**src/rtl/apb_ctrl_pkg.sv**
```systemverilog
// Shared types and defaults for the APB request arbiter.
// Holds the FSM state encoding and the index-width helper.
package apb_ctrl_pkg;

  typedef enum logic [1:0] {
    IDLE   = 2'd0,
    SETUP  = 2'd1,
    ACCESS = 2'd2
  } apb_state_e;

  localparam int DEF_ADDR_W = 8;
  localparam int DEF_DATA_W = 32;

  function automatic int idx_w(input int n);
    return (n > 1) ? $clog2(n) : 1;
  endfunction

endpackage

```
**src/rtl/rr_arbiter.sv**
```systemverilog
// Combinational round-robin picker.
// The search starts just after last_grant, so the requester served most recently has the lowest priority.
module rr_arbiter
  import apb_ctrl_pkg::*;
#(
  parameter int NUM_REQ = 2,
  parameter int IDX_W   = idx_w(NUM_REQ)
) (
  input  logic [NUM_REQ-1:0] req,
  input  logic [IDX_W-1:0]   last_grant,
  output logic [NUM_REQ-1:0] grant,
  output logic [IDX_W-1:0]   grant_idx
);

  logic [IDX_W-1:0] w_idx;

  // Walk from the farthest slot to the nearest one; the last hit is the highest priority.
  always_comb begin
    grant     = '0;
    grant_idx = '0;
    w_idx     = '0;
    for (int off = NUM_REQ; off >= 1; off--) begin
      w_idx = IDX_W'((int'(last_grant) + off) % NUM_REQ);
      if (req[w_idx]) begin
        grant        = '0;
        grant[w_idx] = 1'b1;
        grant_idx    = w_idx;
      end
    end
  end

endmodule

```
**src/rtl/apb_req_arbiter.sv**
```systemverilog
// Round-robin APB master that shares one completer between NUM_REQ requesters.
// It runs SETUP/ACCESS with an ACCESS-phase timeout and returns one-cycle responses.
module apb_req_arbiter
  import apb_ctrl_pkg::*;
#(
  parameter int NUM_REQ = 2,
  parameter int ADDR_W  = DEF_ADDR_W,
  parameter int DATA_W  = DEF_DATA_W,
  parameter int TIMEOUT = 16
) (
  input  logic                      pclk,
  input  logic                      preset,
  input  logic [NUM_REQ-1:0]        req_valid,
  input  logic [NUM_REQ-1:0]        req_write,
  input  logic [NUM_REQ*ADDR_W-1:0] req_addr,
  input  logic [NUM_REQ*DATA_W-1:0] req_wdata,
  output logic [NUM_REQ-1:0]        req_ready,
  output logic [NUM_REQ-1:0]        rsp_valid,
  output logic [DATA_W-1:0]         rsp_rdata,
  output logic                      rsp_err,
  output logic                      busy,
  output logic                      psel,
  output logic                      penable,
  output logic                      pwrite,
  output logic [ADDR_W-1:0]         paddr,
  output logic [DATA_W-1:0]         pwdata,
  input  logic [DATA_W-1:0]         prdata,
  input  logic                      pready
);

  localparam int IDX_W = idx_w(NUM_REQ);
  localparam int CNT_W = $clog2(TIMEOUT + 1);

  apb_state_e          r_state, w_state_next;
  logic [IDX_W-1:0]    r_last_grant, r_gnt_idx, w_gnt_idx;
  logic [NUM_REQ-1:0]  w_grant;
  logic [CNT_W-1:0]    r_cnt;
  logic                w_done, w_abort;
  logic [ADDR_W-1:0]   w_addr_arr  [NUM_REQ];
  logic [DATA_W-1:0]   w_wdata_arr [NUM_REQ];
  logic                r_pwrite;
  logic [ADDR_W-1:0]   r_paddr;
  logic [DATA_W-1:0]   r_pwdata;
  logic [NUM_REQ-1:0]  r_rsp_valid;
  logic [DATA_W-1:0]   r_rsp_rdata;
  logic                r_rsp_err;

  for (genvar gi = 0; gi < NUM_REQ; gi++) begin : g_slice
    assign w_addr_arr[gi]  = req_addr[gi*ADDR_W +: ADDR_W];
    assign w_wdata_arr[gi] = req_wdata[gi*DATA_W +: DATA_W];
  end

  rr_arbiter #(.NUM_REQ(NUM_REQ), .IDX_W(IDX_W)) u_rr (
    .req        (req_valid),
    .last_grant (r_last_grant),
    .grant      (w_grant),
    .grant_idx  (w_gnt_idx)
  );

  always_ff @(posedge pclk or posedge preset) begin
    if (preset) r_state <= IDLE;
    else        r_state <= w_state_next;
  end

  // pready on the final allowed cycle wins over the timeout.
  always_comb begin
    w_state_next = r_state;
    w_done       = (r_state == ACCESS) && pready;
    w_abort      = (r_state == ACCESS) && !pready && (r_cnt == CNT_W'(TIMEOUT - 1));
    case (r_state)
      IDLE:    if (|req_valid) w_state_next = SETUP;
      SETUP:   w_state_next = ACCESS;
      ACCESS:  if (w_done || w_abort) w_state_next = IDLE;
      default: w_state_next = IDLE;
    endcase
  end

  always_ff @(posedge pclk or posedge preset) begin
    if (preset) begin
      r_last_grant <= IDX_W'(NUM_REQ - 1);
      r_gnt_idx    <= '0;
      r_cnt        <= '0;
      r_pwrite     <= 1'b0;
      r_paddr      <= '0;
      r_pwdata     <= '0;
      r_rsp_valid  <= '0;
      r_rsp_rdata  <= '0;
      r_rsp_err    <= 1'b0;
    end else begin
      r_rsp_valid <= '0;
      case (r_state)
        IDLE: begin
          if (|req_valid) begin
            r_gnt_idx    <= w_gnt_idx;
            r_last_grant <= w_gnt_idx;
            r_pwrite     <= req_write[w_gnt_idx];
            r_paddr      <= w_addr_arr[w_gnt_idx];
            r_pwdata     <= w_wdata_arr[w_gnt_idx];
          end
        end
        SETUP: r_cnt <= '0;
        ACCESS: begin
          r_cnt <= r_cnt + 1'b1;
          if (w_done) begin
            r_rsp_valid <= NUM_REQ'(1) << r_gnt_idx;
            r_rsp_rdata <= r_pwrite ? '0 : prdata;
            r_rsp_err   <= 1'b0;
          end else if (w_abort) begin
            r_rsp_valid <= NUM_REQ'(1) << r_gnt_idx;
            r_rsp_rdata <= '0;
            r_rsp_err   <= 1'b1;
          end
        end
        default: ;
      endcase
    end
  end

  assign req_ready = (r_state == IDLE) ? w_grant : '0;
  assign busy      = (r_state != IDLE);
  assign psel      = (r_state != IDLE);
  assign penable   = (r_state == ACCESS);
  assign pwrite    = r_pwrite;
  assign paddr     = r_paddr;
  assign pwdata    = r_pwdata;
  assign rsp_valid = r_rsp_valid;
  assign rsp_rdata = r_rsp_rdata;
  assign rsp_err   = r_rsp_err;

endmodule

```
**config.mk**
```make
export PLATFORM = asap7
export DESIGN_NAME = apb_req_arbiter
export DESIGN_NICKNAME = d
export VERILOG_FILES = /design/src/rtl/apb_ctrl_pkg.sv /design/src/rtl/rr_arbiter.sv /design/src/rtl/apb_req_arbiter.sv
export SDC_FILE = /design/constraint.sdc
export NUM_CORES = 1
export LEC_CHECK = 0
export BUFFER_PORTS_ARGS = -buffer_cell BUFx2_ASAP7_75t_R
export CAP_MARGIN = 25
export CELL_PAD_IN_SITES_DETAIL_PLACEMENT = 1
export CELL_PAD_IN_SITES_GLOBAL_PLACEMENT = 1
export CORE_MARGIN = 1.5
export CORE_UTILIZATION = 35
export CORNER = BC
export CTS_CLUSTER_DIAMETER = 8
export DETAILED_ROUTE_END_ITERATION = 8
export PLACE_DENSITY = 0.76
export SYNTH_ARGS = -nofsm -noshare
export SYNTH_HDL_FRONTEND = slang
export SYNTH_SLANG_ARGS = --single-unit
export TNS_END_PERCENT = 20
```
**constraint.sdc**
```tcl
# times in ps, capacitances in fF
create_clock -name pclk -period 360 [get_ports pclk]
set_clock_uncertainty 20 [all_clocks]
set_input_delay 72 -clock pclk [delete_from_list [all_inputs] [get_ports pclk]]
set_output_delay 72 -clock pclk [all_outputs]
set_load 2 [all_outputs]
```
==> metrics.md, run 1 <==
| Metric | Value |
|---|---|
| Status | completed |
| Final period utilization | 0.760 |
| Startpoint types | flip-flop |
| Number of diodes | 0 |
| Maximum clock rate | 3650 MHz |
| Layout area overhead | 33.0% |
| ANT nets after route | 0 |
| Critical path's slowest cell | DFFASRHQNx1 |
| Net Sw Power | 0.000695 W |
| WL/cell | 2.22 um |
| Critical path's most frequent cell | INVx3 |
| Clock Latency Late Sink | 47 ps |
| Async S/R FF share, synth | 1.00 |
| WP depth | 5 |
| DR vias | 5071 |
| Final Wtd Congestion | 0.562 |
| Hold Crit Class | input port to asynchronous set/reset pin |
| TritonCTS clock tree | done |
| Crit path time final | 274 ps |
| Total number of yosys warnings | 1 |
| Final setup TNS | 0 ps |
| Clk slew on worst S/H paths | 19 ps |
| Synth area leaders | DFFASRHQNx1, OA22x2, AO21x1 |
| Yosys cell types | 24 |
| CTS sink cnt | 85 |
| Pwr dens | 22800 mW/mm2 |
| Clk pwr share | 0.126 |
| Ports | 200 |
| GRT Total Usage | 0.0797 |
| Rel. slew slack | 0.575 |
| Setup CP Type | flip-flop to flip-flop |
| Fraction of layout cells with a size suffix above 1 | 0.455 |
| Final hold violation count | 0 |
| Leakage Power | 37.2 nW |
| Internal power | 0.00120 W |
| Clk root buf | BUFx4 |
| Reg2reg start | r_state[0] |
| Detailed Routing Iterations Pass 1 | 3 |
| Hold slack | 12.1 ps |
| Yosys top cell area share | 0.516 |
| Worst path cell trace | AND2x4, INVx3, AO21x1, INVx3, OA22x2 |
| First-pass GRT wire length | 2710 um |
| Worst path bufs/invs | 2 |
| Crit-path max cell delay | 63 ps |
| WP data arrival | 287 ps |
| DRC | 0 |
| Maximum VDD drop | 4110 uV |
| M3 wire len | 733 um |
| CTS Buf Count | 9 |
| Sequential Power Share | 0.362 |
| Synth cell count leaders | INVx1, DFFASRHQNx1, AO21x1 |
| Yosys reg bits | 85 |
| Core Footprint | 176 um2 |
| R2R setup slack | 86 ps |
| Cell count after synthesis | 434 |
| Seq/Total Area, Yosys | 0.516 |
| Num rows | 49 |
| Comb power frac | 0.512 |
| Starting Density | 0.354 |
| Most frequent cell after synthesis | INVx1 |
| Max FO, Critical Path | 42 |
| PortBufs | 199 |
| Worst r2r dst | pwdata[19] |
| Vias in the first global route | 5074 |
| Worst setup EP type | flip-flop |
| CP Capture Point | pwdata[19] |
| Setup bufs post-CTS | 0 |
| Mean Syn Cell Area | 0.144 um2 |
| CP delay by family, top | compound AO/OA/AOI/OAI gates |
| Sw Share | 0.367 |
| R2R cell count | 5 |
| Post-Route WL | 1780 um |
| Worst-Margin Slew | 136 ps |
| Crit. Startpoint | r_state[0] |
| Max Slew Vio Count | 0 |
| Max clock buf depth | 2 |
| Die ar. | 268 um2 |
| Die Wd | 16.4 um |
| Detailed Place HPWL | 1390 um |
| Pin count of the biggest net entering global routing | 48 |
| Required @ worst endpoint | 373 ps |
| Max Cap Viol | 0 |
| RSZ-0062 raised after global routing | no |
| PostCTS Resize Cnt | 0 |
| Vias per Instance | 6.31 |
| H-tree Lvls | 3 |
| Hold buffers post-CTS | 0 |
| M2 WL | 655 um |
| Layout Nets | 822 |
| Cell accounting for the most synthesized area | DFFASRHQNx1 |
| GR Overflow Total | 0 |
| Die Height | 16.4 um |
| Initial DRC count | 99 |
| Mapped cell area | 62.5 um2 |
| M4 Routed Length | 289 um |
| Setup Viol. Count Final | 0 |
| Ys flop type | DFFASRHQNx1 |
worst min path at each step:
stage               startpoint         end  slack (ps)  cells past startpoint
detailed placement     rsp_err     rsp_err          20                      1
floorplan              rsp_err     rsp_err          18                      1
global placement       rsp_err     rsp_err          20                      1
finish                  preset  pwdata[14]          12                      2
global route            preset  pwdata[14]           9                      2
CTS                     preset  pwdata[14]          12                      2
logic make-up (layout without fill, tap and decap cells):
family / Yosys count / count (layout) / share of synthesized area
simple gates: 91 / 91 / 0.129
compound gates: 132 / 132 / 0.241
xor+xnor: 1 / 1 / 0.00257
other cells: 1 / 85 / 0.000700
buf+inv: 124 / 312 / 0.112
flops: 85 / 85 / 0.516
flip-flops by register name, summed over array words and instances, names as in the netlist:
name          cells
rsp_err           1
r_last_grant      1
r_state           2
r_cnt             5
pwrite            1
rsp_rdata        32
paddr             8
rsp_valid         2
r_gnt_idx         1
pwdata           32
power groups by stage:
stage | Clock (W) | Sequential [W] | Combinational (W)
2_1_floorplan | 0 | 0.000685 | 0.000733
3_3_place_gp | 0 | 0.000692 | 0.000960
3_5_place_dp | 0 | 0.000696 | 0.000977
4_1_cts | 0.000242 | 0.000685 | 0.000979
5_1_grt | 0.000252 | 0.000693 | 0.00102
6_report | 0.000239 | 0.000684 | 0.000968
layout by cell type, fill, tap and decap left out, types with 4 or more instances in the layout:
cell | netlist | routed
TIEHIx1 | 1 | 85
NOR2x1 | 34 | 34
AND2x2 | 44 | 44
OA22x2 | 41 | 41
BUFx3 | 8 | 6
AO32x1 | 32 | 32
AO21x1 | 51 | 51
DFFASRHQNx1 | 85 | 85
INVx1 | 89 | 88
BUFx2 | 18 | 201
BUFx4 | 0 | 9
AND3x1 | 5 | 4
per-stage QoR:
stage	area (um2)	std cells	util	worst slack [ps]	total power (W)
after floorplan	66.2	518	-	45.1	0.00142
after global placement	81.4	790	0.461	98.0	0.00165
after detailed placement	81.4	790	0.461	94.0	0.00167
after CTS	83.1	804	0.471	85.3	0.00191
after global routing	83.1	804	0.471	81.0	0.00197
final	83.1	804	0.471	86.4	0.00189
routing by layer:
metal	track usage	share of wire
M2	0.173	0.37
M3	0.139	0.41
M4	0.0552	0.16
M5	0.0292	0.057
M6	0	0
M7	0	0
area by class of cell:
| class | count | area (um2) |
|---|---|---|
| inverters | 92 | 4.11 |
| tie cells | 85 | 3.72 |
| flip-flops and latches | 85 | 32.2 |
| multi-input cells | 224 | 23.3 |
| clock buffers | 14 | 1.76 |
| well taps | 98 | 2.86 |
| repair buffers | 206 | 15.2 |
| fillers | 1238 | 93.3 |
No activity file was read; power rests on OpenSTA's default activity.
==> run 2: changes to the inputs <==
--- a/config.mk
+++ b/config.mk
@@ -14,7 +14,7 @@
 export CORNER = BC
 export CTS_CLUSTER_DIAMETER = 8
 export DETAILED_ROUTE_END_ITERATION = 8
-export PLACE_DENSITY = 0.76
+export PLACE_DENSITY = 0.79
 export SYNTH_ARGS = -nofsm -noshare
 export SYNTH_HDL_FRONTEND = slang
 export SYNTH_SLANG_ARGS = --single-unit
==> constraint.sdc (replaced) <==
# times in ps, capacitances in fF
create_clock -name pclk -period 250 [get_ports pclk]
set_clock_uncertainty 20 [all_clocks]
set_input_delay 50 -clock pclk [delete_from_list [all_inputs] [get_ports pclk]]
set_output_delay 50 -clock pclk [all_outputs]
set_load 2 [all_outputs]
==> run 2 against run 1 <==
Effect of this change:
- sequential share of layout area decreased by 1.6 points
- sequential power increased by 43%
- clock-buffer cell count decreased by 3
- clock power increased by 47%
- die area unchanged
- worst hold slack got worse by 6.9 ps
- wire length increased by 5.3%
- global-route usage increased by 0.41 points
- register-to-register slack got worse by 56 ps
- design area increased by 4.2%
- combinational power increased by 49%
==> metrics.md, run 2 (synthesized netlist as in run 1, its figures left out) <==
| Metric | Value |
|---|---|
| Status | completed |
| Reg2reg start | r_state[0] |
| Vias in the first global route | 5343 |
| First-pass GRT wire length | 2830 um |
| Internal power | 0.00172 W |
| Final Cell Area | 86.6 um2 |
| Worst Setup Slack, final | 13.7 ps |
| Setup Viol. Count Final | 0 |
| Layout Nets | 863 |
| H-tree Lvls | 3 |
| Net Sw Power | 0.00105 W |
| Final setup TNS | 0 ps |
| Sw Share | 0.379 |
| Vias per Instance | 6.26 |
| WP depth | 3 |
| Crit-path max cell delay | 51 ps |
| Die ar. | 268 um2 |
| ANT nets after route | 0 |
| Critical path's slowest cell | DFFASRHQNx1 |
| Detailed Place HPWL | 1430 um |
| Leakage Power | 39.4 nW |
| Min-delay src | prdata[20] |
| M2 WL | 639 um |
| Num rows | 49 |
| CTS Buf Count | 9 |
| RSZ-0062 raised after global routing | no |
| Max FO, Critical Path | 3 |
| Most common cell after layout, fill and taps aside | BUFx2 |
| CP Capture Point | req_ready[0] |
| Post-Place Worst Slack | 32.4 ps |
| Required @ worst endpoint | 180 ps |
| Worst setup EP type | primary output |
| Detailed Routing Iterations Pass 1 | 3 |
| Fraction of layout cells with a size suffix above 1 | 0.486 |
| Worst-Margin Slew | 93.8 ps |
| Starting Density | 0.354 |
| Clk root buf | BUFx4 |
| DR vias | 5302 |
| M3 wire len | 818 um |
| GR Overflow Total | 0 |
| TritonCTS clock tree | done |
| Max clock buf depth | 2 |
| Sequential Power Share | 0.354 |
| Ports | 200 |
| Number of diodes | 0 |
| R2R setup slack | 30 ps |
| Maximum VDD drop | 5900 uV |
| Hold Crit Class | input port to flip-flop |
| Setup CP Type | flip-flop to primary output |
| Final hold violation count | 0 |
| Top sig layer | M5 |
| Hold slack | 5.22 ps |
| Crit. Startpoint | r_state[1] |
| Comb power frac | 0.519 |
| CP delay by family, top | flip-flops |
| Clk slew on worst S/H paths | 22 ps |
| Core Footprint | 176 um2 |
| WL/cell | 2.21 um |
| Layout area overhead | 38.5% |
| Max Cap Viol | 0 |
| DRC | 0 |
| Area after DPL | 81.9 um2 |
| Die Wd | 16.4 um |
| Worst path cell trace | AND2x4, OA211x2, BUFx2 |
| Rel. slew slack | 0.707 |
| Clock Latency Late Sink | 48 ps |
| Clk pwr share | 0.127 |
| Most frequent cells in the layout | BUFx2, INVx1, DFFASRHQNx1, TIEHIx1, AO21x1 |
| Final Wtd Congestion | 0.594 |
| Maximum clock rate | 4230 MHz |
| Post-Route WL | 1880 um |
| WP data arrival | 166 ps |
| PortBufs | 199 |
| CTS sink cnt | 85 |
| M4 Routed Length | 298 um |
| PostCTS Resize Cnt | 0 |
| Max Slew Vio Count | 0 |
| Final period utilization | 0.945 |
| GRT Total Usage | 0.0838 |
| Startpoint types | flip-flop |
| R2R cell count | 5 |
| Die Height | 16.4 um |
| Worst r2r dst | rsp_rdata[5] |
| Worst path bufs/invs | 1 |
| Initial DRC count | 158 |
| Pin count of the biggest net entering global routing | 48 |
| Crit path time final | 236 ps |
| Pwr dens | 31900 mW/mm2 |
==> run 2: worst min-delay path by stage <==
| stage | to | slack (ps) | cells past startpoint |
|---|---|---|---|
| floorplan | rsp_err | 18 | 1 |
| global placement | rsp_err | 20 | 1 |
| detailed placement | rsp_err | 21 | 1 |
| CTS | rsp_rdata[14] | 4 | 3 |
| global route | rsp_rdata[27] | 1 | 3 |
| finish | rsp_rdata[20] | 5 | 3 |
==> run 2: final cells by class <==
cell class	instances	area, um2
Multi-Input combinational cell	224	23.3
Tap cell	98	2.86
Sequential cell	85	32.2
Tie cell	85	3.72
Inverter	92	4.11
Clock inverter	5	0.685
Timing Repair Buffer	247	18.3
Fill cell	1254	89.9
Clock buffer	11	1.39
==> run 2: tightest hold or removal path, cell delays in order <==
cell	delay, ps
BUFx2	10
BUFx2	12
AO32x1	16
==> run 2: repair_timing <==
item,4_1_cts,5_1_grt
hold buffers,33,0
hold endpoints to repair,49,0
setup buffers,2,0
setup endpoints to repair,1,0
==> run 2: per-stage QoR <==
step	util	cells	power, W
finish	0.491	847	0.00276
global route	0.491	847	0.00287
CTS	0.491	847	0.00278
detailed placement	0.464	796	0.00242
global placement	0.464	796	0.00239
floorplan	-	518	0.00204
==> run 2: power groups by stage <==
stage | combinational (W) | sequential [W] | clock (W)
after floorplan | 0.00106 | 0.000984 | 0
after global placement | 0.00139 | 0.000997 | 0
after detailed placement | 0.00141 | 0.00100 | 0
after CTS | 0.00145 | 0.000979 | 0.000357
after global routing | 0.00151 | 0.000991 | 0.000373
final | 0.00144 | 0.000978 | 0.000351
==> run 2: metal layers <==
layer	vias up	GRT usage
M7	-	0
M6	0	0
M2	2866	0.168
M3	387	0.154
M1	1963	-
M4	86	0.0580
M5	0	0.0352
==> run 3: changes to the inputs <==
--- a/config.mk
+++ b/config.mk
@@ -14,7 +14,7 @@
 export CORNER = BC
 export CTS_CLUSTER_DIAMETER = 8
 export DETAILED_ROUTE_END_ITERATION = 8
-export PLACE_DENSITY = 0.79
+export PLACE_DENSITY = 0.76
 export SYNTH_ARGS = -nofsm -noshare
 export SYNTH_HDL_FRONTEND = slang
 export SYNTH_SLANG_ARGS = --single-unit
==> constraint.sdc (replaced) <==
# times in ps, capacitances in fF
create_clock -name pclk -period 240 [get_ports pclk]
set_clock_uncertainty 20 [all_clocks]
set_input_delay 48 -clock pclk [delete_from_list [all_inputs] [get_ports pclk]]
set_output_delay 48 -clock pclk [all_outputs]
set_load 2 [all_outputs]
==> run 3 against run 2 <==
Effect of this change:
- clock-buffer cell count is the same
- sequential share of layout area shrank 0.081 points
- critical endpoint unchanged
- critical path depth is the same
- die area is the same
- first-iteration DRC count shrank 14%
- register-to-register slack lost 25 ps
- non-clock buffer count grew 4
==> metrics.md, run 3 (synthesized netlist as in run 1, its figures left out) <==
| Metric | Value |
|---|---|
| Worst path cell trace | AND2x4, OA211x2, BUFx6f |
| Rel. slew slack | 0.668 |
| Detailed Place HPWL | 1390 um |
| Clk pwr share | 0.119 |
| Die ar. | 268 um2 |
| Leakage Power | 39.8 nW |
| Pin count of the biggest net entering global routing | 43 |
| Worst path bufs/invs | 1 |
| Max Slew Vio Count | 0 |
| Setup Viol. Count Final | 0 |
| Gr busiest metal | M2 |
| Detailed Routing Iterations Pass 1 | 4 |
| Clock Latency Late Sink | 49 ps |
| GR Overflow Total | 0 |
| Hold Crit Class | input port to flip-flop |
| Fraction of layout cells with a size suffix above 1 | 0.489 |
| Global Route M2 Usage | 0.176 |
| Post-layout util | 0.492 |
| Crit path time final | 236 ps |
| WL/cell | 2.17 um |
| M3 usage | 0.151 |
| TritonCTS clock tree | done |
| CTS Buf Count | 9 |
| DRC | 0 |
| H-tree Lvls | 3 |
| GRT Total Usage | 0.0837 |
| # fillers | 1270 |
| Vias in the first global route | 5305 |
| CP delay by family, top | flip-flops |
| Max Cap Viol | 0 |
| Number of diodes | 0 |
| Clk slew on worst S/H paths | 22 ps |
| First-pass GRT wire length | 2830 um |
| Net Sw Power | 0.00108 W |
| Max FO, Critical Path | 5 |
| Layout Nets | 867 |
| Final hold violation count | 0 |
| Crit-path max cell delay | 57 ps |
| Status | completed |
| Maximum clock rate | 4240 MHz |
| Die Height | 16.4 um |
| Internal power | 0.00179 W |
| Worst-Margin Slew | 106 ps |
| Post-Route WL | 1840 um |
| Critical path's slowest cell | DFFASRHQNx1 |
| Worst setup EP type | primary output |
| PortBufs | 199 |
| Vias per Instance | 6.18 |
| Total power | 0.00287 W |
| Most common cell after layout, fill and taps aside | BUFx2 |
| Ports | 200 |
| Num rows | 49 |
| Core Footprint | 176 um2 |
| GRT M4 Usage | 0.0599 |
| Starting Density | 0.354 |
| Sw Share | 0.375 |
| Setup CP Type | flip-flop to primary output |
| Layout area overhead | 38.8% |
| Maximum VDD drop | 5930 uV |
| Final Wtd Congestion | 0.580 |
| Initial DRC count | 136 |
| CTS sink cnt | 85 |
| WP data arrival | 168 ps |
| Final period utilization | 0.982 |
| ANT nets after route | 0 |
| RSZ-0062 raised after global routing | yes |
| Sequential Power Share | 0.355 |
| Max clock buf depth | 2 |
| Clk root buf | BUFx4 |
| Startpoint types | flip-flop |
| Die Wd | 16.4 um |
| R2R setup slack | 5 ps |
| Most frequent cells in the layout | BUFx2, INVx1, DFFASRHQNx1, TIEHIx1, AO21x1 |
| Pwr dens | 33100 mW/mm2 |
| DR vias | 5260 |
| Required @ worst endpoint | 172 ps |
| Comb power frac | 0.526 |
-- run 3: stage by stage --
stage / TNS, ps / worst slack, ps / hold slack [ps] / area [um2] / instances
5_1_grt: -1.38 / -1.38 / 0.0662 / 86.8 / 851
3_3_place_gp: 0 / 24.7 / 20.1 / 82.1 / 797
6_report: 0 / 4.42 / 2.58 / 86.8 / 851
4_1_cts: 0 / 1.31 / 2.30 / 86.6 / 849
2_1_floorplan: 0 / 37.2 / 18.3 / 66.2 / 518
3_5_place_dp: 0 / 21.0 / 20.2 / 82.1 / 797
-- run 3: path summary, 6_finish.rpt --
kind | endpoint | depth (start not counted) | start
max | req_ready[0] | 3 | r_state[1]
min | rsp_rdata[20] | 3 | prdata[20]
max reg2reg | pwdata[13] | 6 | r_state[1]
min reg2reg | rsp_err | 1 | rsp_err
max in group asynchronous | pwdata[23] | 4 | preset
min in group asynchronous | rsp_rdata[3] | 3 | preset
-- run 3: routing by layer --
layer  vias up  wire length, um
M5           0              100
M2        2811              660
M3         384              780
M7           -                0
M1        1971                -
M4          94              301
M6           0                0
-- run 3: tightest hold or removal path, delay by kind of cell --
kind                   cells  cell delay (ps)
AO/OA/AOI/OAI              1               16
buffers and inverters      2               22
-- run 3: cell type report --
type                       count  area (um2)  share of cell area
sequential                    85        32.2               0.371
multi-input combinational    224        23.3               0.268
timing repair buffer         251        18.9               0.218
inverter                      92        4.11              0.0474
tie                           85        3.72              0.0428
tap                           98        2.86              0.0329
clock buffer                  11        1.33              0.0153
clock inverter                 5       0.394             0.00454
-- run 3: power groups by stage --
stage,registers (W),clock network (W),logic (W)
global placement,0.00104,0,0.00145
detailed placement,0.00104,0,0.00147
CTS,0.00102,0.000348,0.00151
floorplan,0.00102,0,0.00110
global route,0.00103,0.000364,0.00159
finish,0.00102,0.000341,0.00151
-- run 3: repair_timing --
| action | in CTS | in global routing |
|---|---|---|
| endpoints found under the hold margin | 44 | 0 |
| setup buffers | 3 | 2 |
| pin swaps | 2 | 0 |
| hold buffers | 33 | 0 |
| gates resized for setup | 2 | 0 |
| endpoints found under the setup margin | 2 | 11 |
